**config.mk**
```make
export PLATFORM = asap7
export DESIGN_NAME = qnm_drain
export DESIGN_NICKNAME = d
export VERILOG_FILES = /design/src/rtl/qnm_pkg.sv /design/src/rtl/qnm_wake_match.sv /design/src/rtl/qnm_drain.sv
export SDC_FILE = /design/constraint.sdc
export NUM_CORES = 1
export LEC_CHECK = 0
export ABC_AREA = 1
export BUFFER_PORTS_ARGS = -buffer_cell BUFx2_ASAP7_75t_R
export CAP_MARGIN = 25
export CELL_PAD_IN_SITES_DETAIL_PLACEMENT = 2
export CELL_PAD_IN_SITES_GLOBAL_PLACEMENT = 2
export CORE_ASPECT_RATIO = 0.5
export CORE_MARGIN = 2
export CORE_UTILIZATION = 27
export CORNER = WC
export CTS_CLUSTER_SIZE = 25
export DETAILED_ROUTE_END_ITERATION = 12
export PLACE_DENSITY_LB_ADDON = 0.1
export RECOVER_POWER = 50
export SLEW_MARGIN = 10
export SYNTH_ARGS = -nofsm -noshare
export SYNTH_HDL_FRONTEND = slang
export SYNTH_SLANG_ARGS = --single-unit
```
**constraint.sdc**
```tcl
# times in ps, capacitances in fF
create_clock -name clk -period 523 [get_ports clk]
set_clock_uncertainty 5 [all_clocks]
set_input_delay 52.3 -clock clk [delete_from_list [all_inputs] [get_ports clk]]
set_output_delay 52.3 -clock clk [all_outputs]
set_load 5 [all_outputs]
```
**src/rtl/qnm_pkg.sv**
```systemverilog
// Shared qnm constants: entry field layout, drain FSM encoding,
// and the tag value that marks an entry as ready.
package qnm_pkg;

  localparam int READY_TAG = 0;
  localparam int M_LSB     = 0;
  localparam int CNT_W     = 16;

  typedef enum logic {
    ST_IDLE = 1'b0,
    ST_HOLD = 1'b1
  } state_e;

  // N field sits directly above the M field
  function automatic int n_lsb(input int m_width);
    return M_LSB + m_width;
  endfunction

endpackage

```
**src/rtl/qnm_wake_match.sv**
```systemverilog
// Per-slot wakeup comparator: flags every slot whose pending tag
// equals the broadcast tag, except a slot being written this cycle.
module qnm_wake_match
  import qnm_pkg::*;
#(
  parameter int M_WIDTH  = 8,
  parameter int Q_LENGTH = 8
) (
  input  logic                         wake_valid_i,
  input  logic [M_WIDTH-1:0]           wake_tag_i,
  input  logic [M_WIDTH*Q_LENGTH-1:0]  old_m_i,
  input  logic [Q_LENGTH-1:0]          wr_onehot_i,
  output logic [Q_LENGTH-1:0]          modify_o
);

  logic arm;

  assign arm = wake_valid_i &
               (wake_tag_i != M_WIDTH'(READY_TAG));

  always_comb begin
    modify_o = '0;
    for (int k = 0; k < Q_LENGTH; k++) begin
      modify_o[k] = arm &
        (old_m_i[k*M_WIDTH +: M_WIDTH] == wake_tag_i) &
        !wr_onehot_i[k];
    end
  end

endmodule

```
**src/rtl/qnm_drain.sv**
```systemverilog
// Reader-side controller for the qnm queue: pops ready heads onto a
// valid/ready request port and clears woken tags in place.
module qnm_drain
  import qnm_pkg::*;
#(
  parameter int N_WIDTH   = 8,
  parameter int M_WIDTH   = 8,
  parameter int Q_LENGTH  = 8,
  parameter int STALL_MAX = 255
) (
  input  logic                        clk,
  input  logic                        rst,
  input  logic                        q_empty,
  input  logic [N_WIDTH+M_WIDTH-1:0]  q_dout,
  input  logic [M_WIDTH*Q_LENGTH-1:0] q_old_m_vector,
  input  logic [Q_LENGTH-1:0]         q_wr_onehot,
  output logic                        q_rd,
  output logic [Q_LENGTH-1:0]         q_modify_vector,
  output logic [M_WIDTH*Q_LENGTH-1:0] q_new_m_vector,
  input  logic                        wake_valid,
  input  logic [M_WIDTH-1:0]          wake_tag,
  output logic                        req_valid,
  input  logic                        req_ready,
  output logic [N_WIDTH-1:0]          req_n,
  output logic                        stall_err
);

  localparam int N_LSB = n_lsb(M_WIDTH);
  localparam logic [CNT_W-1:0] STALL_LIM = CNT_W'(STALL_MAX);
  localparam logic [CNT_W-1:0] CNT_SAT   = '1;

  state_e             state_q, state_d;
  logic [N_WIDTH-1:0] n_q, n_d;
  logic [CNT_W-1:0]   cnt_q, cnt_d;
  logic               err_q, err_d;

  logic [M_WIDTH-1:0] head_m;
  logic [N_WIDTH-1:0] head_n;
  logic               head_ready;
  logic               slot_free;

  assign head_m = q_dout[M_LSB +: M_WIDTH];
  assign head_n = q_dout[N_LSB +: N_WIDTH];

  assign head_ready = !q_empty &
                      (head_m == M_WIDTH'(READY_TAG));
  assign req_valid  = (state_q == ST_HOLD);
  assign slot_free  = !req_valid | req_ready;
  assign q_rd       = !rst & head_ready & slot_free;

  assign req_n          = n_q;
  assign stall_err      = err_q;
  assign q_new_m_vector = '0;

  qnm_wake_match #(
    .M_WIDTH  (M_WIDTH),
    .Q_LENGTH (Q_LENGTH)
  ) u_match (
    .wake_valid_i (wake_valid & !rst),
    .wake_tag_i   (wake_tag),
    .old_m_i      (q_old_m_vector),
    .wr_onehot_i  (q_wr_onehot),
    .modify_o     (q_modify_vector)
  );

  always_comb begin
    state_d = state_q;
    n_d     = n_q;
    unique case (state_q)
      ST_IDLE: begin
        if (q_rd) begin
          state_d = ST_HOLD;
          n_d     = head_n;
        end
      end
      ST_HOLD: begin
        if (req_ready) begin
          if (q_rd) n_d = head_n;
          else      state_d = ST_IDLE;
        end
      end
    endcase
  end

  // a ready head held off by back-pressure keeps the count frozen
  always_comb begin
    cnt_d = cnt_q;
    if (q_empty | q_rd)
      cnt_d = '0;
    else if (!head_ready && cnt_q != CNT_SAT)
      cnt_d = cnt_q + 1'b1;
    err_d = err_q | (cnt_d == STALL_LIM);
  end

  always_ff @(posedge clk or posedge rst) begin
    if (rst) begin
      state_q <= ST_IDLE;
      n_q     <= '0;
      cnt_q   <= '0;
      err_q   <= 1'b0;
    end else begin
      state_q <= state_d;
      n_q     <= n_d;
      cnt_q   <= cnt_d;
      err_q   <= err_d;
    end
  end

endmodule

```
==> results of run 1 <==
layout make-up:
class	count	area, sq um	area share
Clock inverter	1	0.0729	0.00127
Multi-Input combinational cell	246	28.4	0.493
Sequential cell	26	9.86	0.171
Inverter	56	2.46	0.0428
Timing Repair Buffer	145	10.6	0.185
Tap cell	66	1.92	0.0334
Clock buffer	3	0.306	0.00531
Tie cell	90	3.94	0.0683
cells in the final DEF, fill, tap and decap left out, drive strengths merged:
cell,instances
OR2,2
NOR2,45
OR4,2
OA22,6
XNOR2,17
AOI21,19
INV,57
OA211,8
AO21,11
TIELO,64
OR3,3
OA21,9
TIEHI,26
OAI21,10
AOI221,8
AND5,10
XOR2,11
DFFASRHQN,26
AOI22,8
AND2,8
NOR3,5
NAND2,45
BUF,148
AND3,6
OAI22,7
NAND3,6
through the flow:
step           area, sq um  worst slack [ps]  hold slack, ps  std cells  power, mW
3_5_place_dp          56.7              31.7            84.1        621     0.0900
2_1_floorplan         50.4              56.5            57.9        495     0.0802
6_report              57.6              31.2            8.24        633      0.114
5_1_grt               57.6              5.19            8.94        633      0.120
4_1_cts               57.6              31.7            5.94        633      0.115
3_3_place_gp          56.7              34.1            83.8        621     0.0898
power by group through the flow:
stage | sequential [mW] | combinational (mW) | clock [mW]
6_report | 0.0334 | 0.0567 | 0.0241
5_1_grt | 0.0335 | 0.0601 | 0.0261
4_1_cts | 0.0334 | 0.0565 | 0.0251
3_5_place_dp | 0.0344 | 0.0556 | 0
3_3_place_gp | 0.0344 | 0.0554 | 0
2_1_floorplan | 0.0344 | 0.0457 | 0
routing by layer:
metal,share of wire,wire (um),up-vias,global-route usage
M1,-,-,1499,-
M7,0,0,-,0
M2,0.39,640,1982,0.136
M5,0.082,133,2,0.0289
M3,0.39,639,266,0.112
M4,0.13,210,108,0.0373
M6,0,0,0,0
how the worst min path moves through the flow:
stage,start,endpoint,slack (ps),cells past startpoint
after global routing,req_ready,req_valid,9,3
after floorplan,q_dout[8],req_n[0],58,1
after global placement,q_dout[14],req_n[6],84,2
after detailed placement,q_dout[13],req_n[5],84,2
after CTS,req_ready,req_valid,6,3
final,req_ready,req_valid,8,3
critical path, stage by stage (launching register included):
cell and delay, ps:
DFFASRHQNx1 127, NOR2x1 44, NAND2x1 22, NOR2x1 33
AOI21x1 47, INVx2 53, NAND2x1 25, AOI21x1 28
NAND2x1 22, NOR2x1 24, NAND2x1 18, OAI21x1 17
registers in the layout, indices dropped and copies added (netlist names):
register / flops
cnt_q: 16
stall_err: 1
req_valid: 1
req_n: 8
logic make-up (layout without fill, tap and decap cells):
| kind of cell | count (synthesis) | in the layout |
|---|---|---|
| AND/OR/NAND/NOR | 132 | 132 |
| other | 2 | 90 |
| buffers and inverters | 133 | 205 |
| flip-flops | 26 | 26 |
| AO/OA/AOI/OAI | 86 | 86 |
| XOR/XNOR | 28 | 28 |
==> flow_summary.toml, run 1 <==
[cts]
hold_buffers = 8
clk_latency_ps = 82
clkSlewWorstSetupHoldPaths_ps = 44
htreeDepth = 1
root_buffer = "BUFx4"
cts_buffers = 3
cts_tree = "built"
cts_sinks = 26
cts_max_path_buffers = 2
cts_setup_buffers = 0
postCtsResizedCells = 0

[synth]
synth_seq_cells = 26
synthCells = 407
ys_top_cells_by_area = "DFFASRHQNx1 (21%), BUFx2 (12%), NAND2x1 (8.1%)"
syn-cell-area_sq_um = 46.5
synth_comb_area_leader = "simple AND/OR/NAND/NOR gates"
ys_warn_count = 1
syn_avg_cell_area_sq_um = 0.114
synth-xor-area-share = 0.0965
synth_compound_area_frac = 0.234
synth_flop_cell = "DFFASRHQNx1"
synth_fa_ha_area_frac = 0
ys_seq_area_frac = 0.212
synthArstFlopShare = 1.00
netlist.area_leader.share = 0.212
synth_simple_gate_area_frac = 0.280
synth_top_cells_by_count = "BUFx2 (75), INVx1 (55), NAND2x1 (43), NOR2x1 (43), DFFASRHQNx1 (26)"
synth.distinct_cells = 32
synth_most_common_cell = "BUFx2"
synth_top_area_cell = "DFFASRHQNx1"

[worst_setup_path]
reg2reg_slack_ps = 31
critPathLaunch = "cnt_q[13]"
rr_startpoint = "cnt_q[13]"
endpoint_kind = "flip-flop"
cp-start-kind = "flip-flop"
worstPathMaxFanout = 8
worstSetupPathType = "reg2reg"
setup.worst_path.end = "stall_err"
r2r-end = "stall_err"
crit_arrival_ps = 543
reg2reg_depth = 11
critPathRequiredTime_ps = 575

[finish]
antenna_cells = 0
syn_to_final_growth_pct = 23.8
fin_util = 0.350
fillers = 1100
nets = 669
drive_gt1_frac = 0.381

[floorplan]
start_util = 0.283
die_w_um = 22.6
ios = 184
core-area_sq_um = 165
row_count = 33
die_h_um = 13.3
dieArea_sq_um = 300

[power]
clock_power_share = 0.211
ir_drop_v = 0.000815
powerDensity_nw_per_um2 = 1980
pwr-share-comb = 0.497
power_leakage_nw = 563
p_seq_frac = 0.292
swShare = 0.436
p_switching_mw = 0.0498
p_int_mw = 0.0639

[sta]
drv_slew = 0
worst_pin_slew_ps = 195
relSlewSlack = 0.391
finalHoldViolations = 0
fmaxAchievable_ghz = 2.03
rsz0062_at_grt = "false"
setup_viol = 0
timing.setup.tns_ps = 0
min_period_over_period = 0.940
min_period_ps = 492

[route]
vias_per_cell = 6.09
num_vias = 3857
drcViolationCount = 0
wl_um = 1620
wl_per_cell_um = 2.57
detail-route-antenna-nets = 0
first_iter_violations = 56
dr.pass1.iters = 2

[grt]
track_usage = 0.0637
first_global_vias = 3906
grt.overflow.total = 0
grt_max_degree = 28
grt_pass1_wl_um = 2380

[min_path]
hold_class = "in2reg"

[place]
io_buffers = 119
hpwlAfterDp_um = 1410
routabilityCongestion = 0.554

[status]
outcome = "finished clean"

[job]
maxCapViolations = 0
Power figures use the tool's default switching activity.
==> inputs of run 2 (changes only) <==
--- a/config.mk
+++ b/config.mk
@@ -12,7 +12,7 @@
 export CELL_PAD_IN_SITES_GLOBAL_PLACEMENT = 2
 export CORE_ASPECT_RATIO = 0.5
 export CORE_MARGIN = 2
-export CORE_UTILIZATION = 27
+export CORE_UTILIZATION = 29
 export CORNER = WC
 export CTS_CLUSTER_SIZE = 25
 export DETAILED_ROUTE_END_ITERATION = 12
@@ -21,4 +21,6 @@
 export SLEW_MARGIN = 10
 export SYNTH_ARGS = -nofsm -noshare
 export SYNTH_HDL_FRONTEND = slang
+export SYNTH_HIERARCHICAL = 1
+export SYNTH_MINIMUM_KEEP_SIZE = 0
 export SYNTH_SLANG_ARGS = --single-unit
==> run 2 against run 1 <==
- first-iteration DRC count fell by 46%
- register-to-register slack got worse by 2 ps
- routed wire length rose by 5.3%
- clock power barely moved
- synthesized area rose by 21%
- synthesized cell count rose by 21%
- fmax fell by 0.39%
- hold slack got worse by 8.1 ps
- combinational power rose by 17%
- via count rose by 9.2%
- critical path type unchanged
- largest cell class unchanged
==> flow_summary.toml, run 2 <==
[sta]
drv_slew = 0
relSlewSlack = 0.516
setup_viol = 0
worst_pin_slew_ps = 155
min_period_ps = 494
hold_ws_ps = 0.0977
timing.setup.tns_ps = 0
finalHoldViolations = 0
fmaxAchievable_ghz = 2.03
min_period_over_period = 0.944
rsz0062_at_grt = "false"

[worst_setup_path]
endpoint_kind = "flip-flop"
cpMostUsedCell = "NAND2x1"
worstSetupPathType = "reg2reg"
crit_arrival_ps = 548
reg2reg_slack_ps = 29
cpPeakStageDelay_ps = 111
worstPathMaxFanout = 6
r2r-end = "stall_err"
critPathRequiredTime_ps = 578
rr_startpoint = "cnt_q[5]"
reg2reg_depth = 12
setup.worst_path.end = "stall_err"
cp_slowest_cell = "DFFASRHQNx1"
crit_chain = "NOR2x1 -> NAND2x1 -> NOR2x2 -> NAND2x2 -> NAND2x2 -> INVx5 -> NAND2x1 -> AOI21x1 -> NAND2x1 -> NOR2x1 -> NAND2x1 -> OAI21x1"
cp-start-kind = "flip-flop"
critPathLaunch = "cnt_q[5]"

[synth]
synth_top_area_cell = "DFFASRHQNx1"
ys_seq_area_frac = 0.175
syn_avg_cell_area_sq_um = 0.115
synth_flop_cell = "DFFASRHQNx1"
synthArstFlopShare = 1.00
netlist.area_leader.share = 0.175
ys_top_cells_by_area = "DFFASRHQNx1 (18%), NOR2x1 (11%), NAND2x1 (9.6%)"
synth_top_cells_by_count = "NOR2x1 (72), BUFx2 (66), INVx1 (65)"
synthCells = 491
synth.distinct_cells = 30
syn-cell-area_sq_um = 56.3
synth_seq_cells = 26
synth_most_common_cell = "NOR2x1"
ys_warn_count = 33

[cts]
htreeDepth = 1
root_buffer = "BUFx4"
cts_sinks = 26
cts_setup_buffers = 0
cts_tree = "built"
postCtsResizedCells = 0
clk_latency_ps = 81
clkSlewWorstSetupHoldPaths_ps = 46
cts_buffers = 3
cts_max_path_buffers = 2

[route]
wl_um = 1710
drcViolationCount = 0
first_iter_violations = 30
dr.pass1.iters = 3
wl_per_cell_um = 2.37
num_vias = 4213
detail-route-antenna-nets = 0
vias_per_cell = 5.84

[finish]
antenna_cells = 0
nets = 753
syn_to_final_growth_pct = 18.0
regMostFlops = "cnt_q"
drive_gt1_frac = 0.355
final_cell_mix = "BUFx2 (145), NOR2x1 (72), INVx1 (64), TIELOx1 (64), NAND2x1 (62)"
largest_reg_flops = 16
layout_commonest_cell = "BUFx2"

[power]
swShare = 0.485
p_switching_mw = 0.0575
p_seq_frac = 0.235
pwr-share-comb = 0.561
powerDensity_nw_per_um2 = 1790
clock_power_share = 0.204
ir_drop_v = 0.000707
power_leakage_nw = 646
p_int_mw = 0.0605

[grt]
first_global_vias = 4361
grt_max_degree = 18
grt.overflow.total = 0
track_usage = 0.0610
grt_pass1_wl_um = 2520

[place]
routabilityCongestion = 0.555
hpwlAfterDp_um = 1510
io_buffers = 119

[floorplan]
row_count = 35
die_w_um = 23.7
ios = 184
start_util = 0.304
dieArea_sq_um = 328
core-area_sq_um = 185
die_h_um = 13.9

[job]
maxCapViolations = 0

[status]
outcome = "finished clean"

[min_path]
hold_class = "in2reg"
## run 2: cell types whose count changed after synthesis, sizes merged, moves of 10 or more
cell	previous run	this run
NOR3	5	19
XNOR2	17	5
NAND2	45	73
INV	56	71
NOR2	45	86
AND5	10	0
XOR2	11	33
## run 2: kinds of logic after synthesis
logic type / after synthesis / synth area share
compound gates: 67 / 0.141
xor+xnor: 38 / 0.108
buf+inv: 149 / 0.180
flops: 26 / 0.175
simple gates: 209 / 0.394
other cells: 2 / 0.00155
## run 2: timing repair
action,4_1_cts,5_1_grt
hold buffers,1,0
setup endpoints to repair,0,0
endpoints found under the hold margin,11,0
## run 2: worst min-delay path by stage
stage | end | cells past startpoint | from | slack (ps)
after floorplan | req_valid | 2 | req_ready | 66
after global placement | stall_err | 1 | stall_err | 83
after detailed placement | stall_err | 1 | stall_err | 80
after CTS | req_valid | 3 | req_ready | 2
after global routing | req_valid | 3 | req_ready | 1
final | req_valid | 3 | req_ready | 0.1
## run 2: layout make-up
cell class	count	area, sq um
fillers	1221	119
multi-input cells	314	36.2
repair buffers	146	10.7
flip-flops and latches	26	9.86
tie cells	90	3.94
inverters	71	3.27
well taps	70	2.04
clock buffers	3	0.306
clock inverters	1	0.0729
## run 2: power by group through the flow
stage                     logic, mW  registers (mW)  clock network (mW)
after global placement       0.0661          0.0288                   0
after CTS                    0.0666          0.0279              0.0246
after global routing         0.0702          0.0280              0.0260
after detailed placement     0.0663          0.0289                   0
final                        0.0665          0.0279              0.0242
after floorplan              0.0577          0.0293                   0
## run 2: worst max-delay path: cells and delay by family, from the launching register on
kind | cells | cell delay (ps)
buffers and inverters | 1 | 27
flip-flops | 1 | 111
AO/OA/AOI/OAI | 2 | 45
AND/OR/NAND/NOR | 9 | 283
## run 2: through the flow
stage | utilization | std cells | cell area (sq um) | worst slack, ps | power [mW]
final | 0.358 | 721 | 66.4 | 29.3 | 0.119
after global routing | 0.358 | 721 | 66.4 | 6.94 | 0.124
after detailed placement | 0.356 | 716 | 65.9 | 25.6 | 0.0951
after floorplan | - | 579 | 60.1 | 27.1 | 0.0869
after CTS | 0.358 | 721 | 66.4 | 24.8 | 0.119
after global placement | 0.356 | 716 | 65.9 | 35.2 | 0.0949
## run 2: routing by layer
layer / vias up / global-route usage / wire, um
M1: 1678 / - / -
M2: 2183 / 0.131 / 683
M3: 218 / 0.114 / 727
M4: 134 / 0.0187 / 126
M5: 0 / 0.0358 / 174
M6: 0 / 0 / 0
M7: - / 0 / 0
==> inputs of run 3 (changes only) <==
==> constraint.sdc (replaced) <==
# times in ps, capacitances in fF
create_clock -name clk -period 523 [get_ports clk]
set_clock_uncertainty 5 [all_clocks]
set_input_delay 78.45 -clock clk [delete_from_list [all_inputs] [get_ports clk]]
set_output_delay 78.45 -clock clk [all_outputs]
set_load 5 [all_outputs]
==> run 3 against run 2 <==
- sequential share of layout area is essentially flat
- sequential power is essentially flat
- via count is 0.17% lower
- critical path type unchanged
- critical path depth down 1
- combinational power about the same
- register-to-register slack got worse by 2 ps
- global-route usage fell by 0.075 points
- core utilization hardly changed
- sequential cell count is the same
- count of clock-buffer cells in the layout up 1
- largest cell class unchanged
==> flow_summary.toml, run 3 (synthesis gave the netlist of run 2 again) <==
[finish]
regMostFlops = "cnt_q"
layout_commonest_cell = "BUFx2"
nets = 752
drive_gt1_frac = 0.352
final_cell_mix = "BUFx2 (143), NOR2x1 (72), INVx1 (65), TIELOx1 (64), NAND2x1 (62)"
largest_reg_flops = 16
final_cells = 720
antenna_cells = 0
syn_to_final_growth_pct = 17.9
fillers = 1225

[route]
vias_per_cell = 5.84
dr.pass1.iters = 3
dr_wl_m4_um = 136
wl_per_cell_um = 2.34
drcViolationCount = 0
wl_m2_um = 659
first_iter_violations = 13
dr_wl_m3_um = 715
detail-route-antenna-nets = 0
num_vias = 4206
wl_um = 1690

[cts]
cts_buffers = 3
htreeDepth = 1
clk_latency_ps = 80
cts_tree = "built"
hold_buffers = 0
root_buffer = "BUFx4"
cts_setup_buffers = 0
clkSlewWorstSetupHoldPaths_ps = 45
cts_max_path_buffers = 2
postCtsResizedCells = 0
cts_sinks = 26

[place]
hpwlAfterDp_um = 1490
routabilityCongestion = 0.549
io_buffers = 119
place_worst_setup_slack_ps = 27.2
placed_cells = 716

[worst_setup_path]
cpPeakStageDelay_ps = 109
worstSetupPathType = "reg2reg"
crit_arrival_ps = 546
crit_chain = "NOR2x1 -> NAND2x1 -> NOR2x2 -> NAND2x2 -> BUFx3 -> INVx1 -> OAI21x1 -> AOI21x1 -> NOR2x1 -> NAND3x1 -> OAI21x1"
worstPathMaxFanout = 9
cp_slowest_cell = "DFFASRHQNx1"
endpoint_kind = "flip-flop"
critPathRequiredTime_ps = 573
reg2reg_depth = 11
cp-start-kind = "flip-flop"

[grt]
grt.overflow.total = 0
track_usage = 0.0602
grt_pass1_wl_um = 2490
grt_max_degree = 29
first_global_vias = 4367

[sta]
hold_ws_ps = 32.7
drv_slew = 0
fmaxAchievable_ghz = 2.02
finalHoldViolations = 0
timing.setup.tns_ps = 0
relSlewSlack = 0.387
setup_viol = 0
min_period_over_period = 0.948
worst_pin_slew_ps = 196
rsz0062_at_grt = "false"
min_period_ps = 496
worst_slack_ps = 27.3

[floorplan]
core-area_sq_um = 185
row_count = 35
ios = 184
die_h_um = 13.9
dieArea_sq_um = 328
die_w_um = 23.7
start_util = 0.304

[min_path]
hold_class = "in2reg"
holdPathStages = 3

[power]
powerDensity_nw_per_um2 = 1840
power_leakage_nw = 644
ir_drop_v = 0.000579
p_total_mw = 0.122

[job]
maxCapViolations = 0

[status]
outcome = "finished clean"
## run 3: final timing paths
| check | endpoint | startpoint | slack [ps] |
|---|---|---|---|
| min | req_valid | req_ready | 33 |
| max reg2reg | stall_err | cnt_q[5] | 27 |
| min in group asynchronous | cnt_q[4] | rst | 90 |
| min reg2reg | stall_err | stall_err | 88 |
| max in group asynchronous | cnt_q[13] | rst | 369 |
| max | stall_err | cnt_q[5] | 27 |
## run 3: per-stage QoR
step                      cell area [sq um]   util
after floorplan                        60.1      -
after global placement                 65.9  0.356
after detailed placement               65.9  0.356
after CTS                              66.4  0.358
after global routing                   66.4  0.358
final                                  66.4  0.358
## run 3: worst max-delay path, delay by kind of cell, from the launching register on
kind	cells	cell delay (ps)
buffers and inverters	2	82
DFF	1	109
and+or+nand+nor	6	202
AOI/OAI and AO/OA	3	69
## run 3: routing by layer
metal / global-route usage / vias to the layer above / share of wire
M1: - / 1676 / -
M2: 0.124 / 2176 / 0.39
M3: 0.114 / 222 / 0.42
M4: 0.0219 / 126 / 0.081
M5: 0.0356 / 4 / 0.10
M6: 0 / 2 / 0
M7: 0 / - / 0
## run 3: where the power goes
part           total, mW  leakage [nW]  internal [mW]  switching, mW
registers         0.0279          49.0         0.0274       0.000517
logic             0.0668           587         0.0245         0.0418
clock network     0.0276          8.25         0.0132         0.0144
## run 3: layout make-up
cell class,instances,area (sq um),area share
tap,70,2.04,0.0308
inverter,71,3.25,0.0490
multi-input combinational,314,36.2,0.545
tie,90,3.94,0.0593
clock buffer,4,0.481,0.00725
timing repair buffer,145,10.6,0.160
sequential,26,9.86,0.149
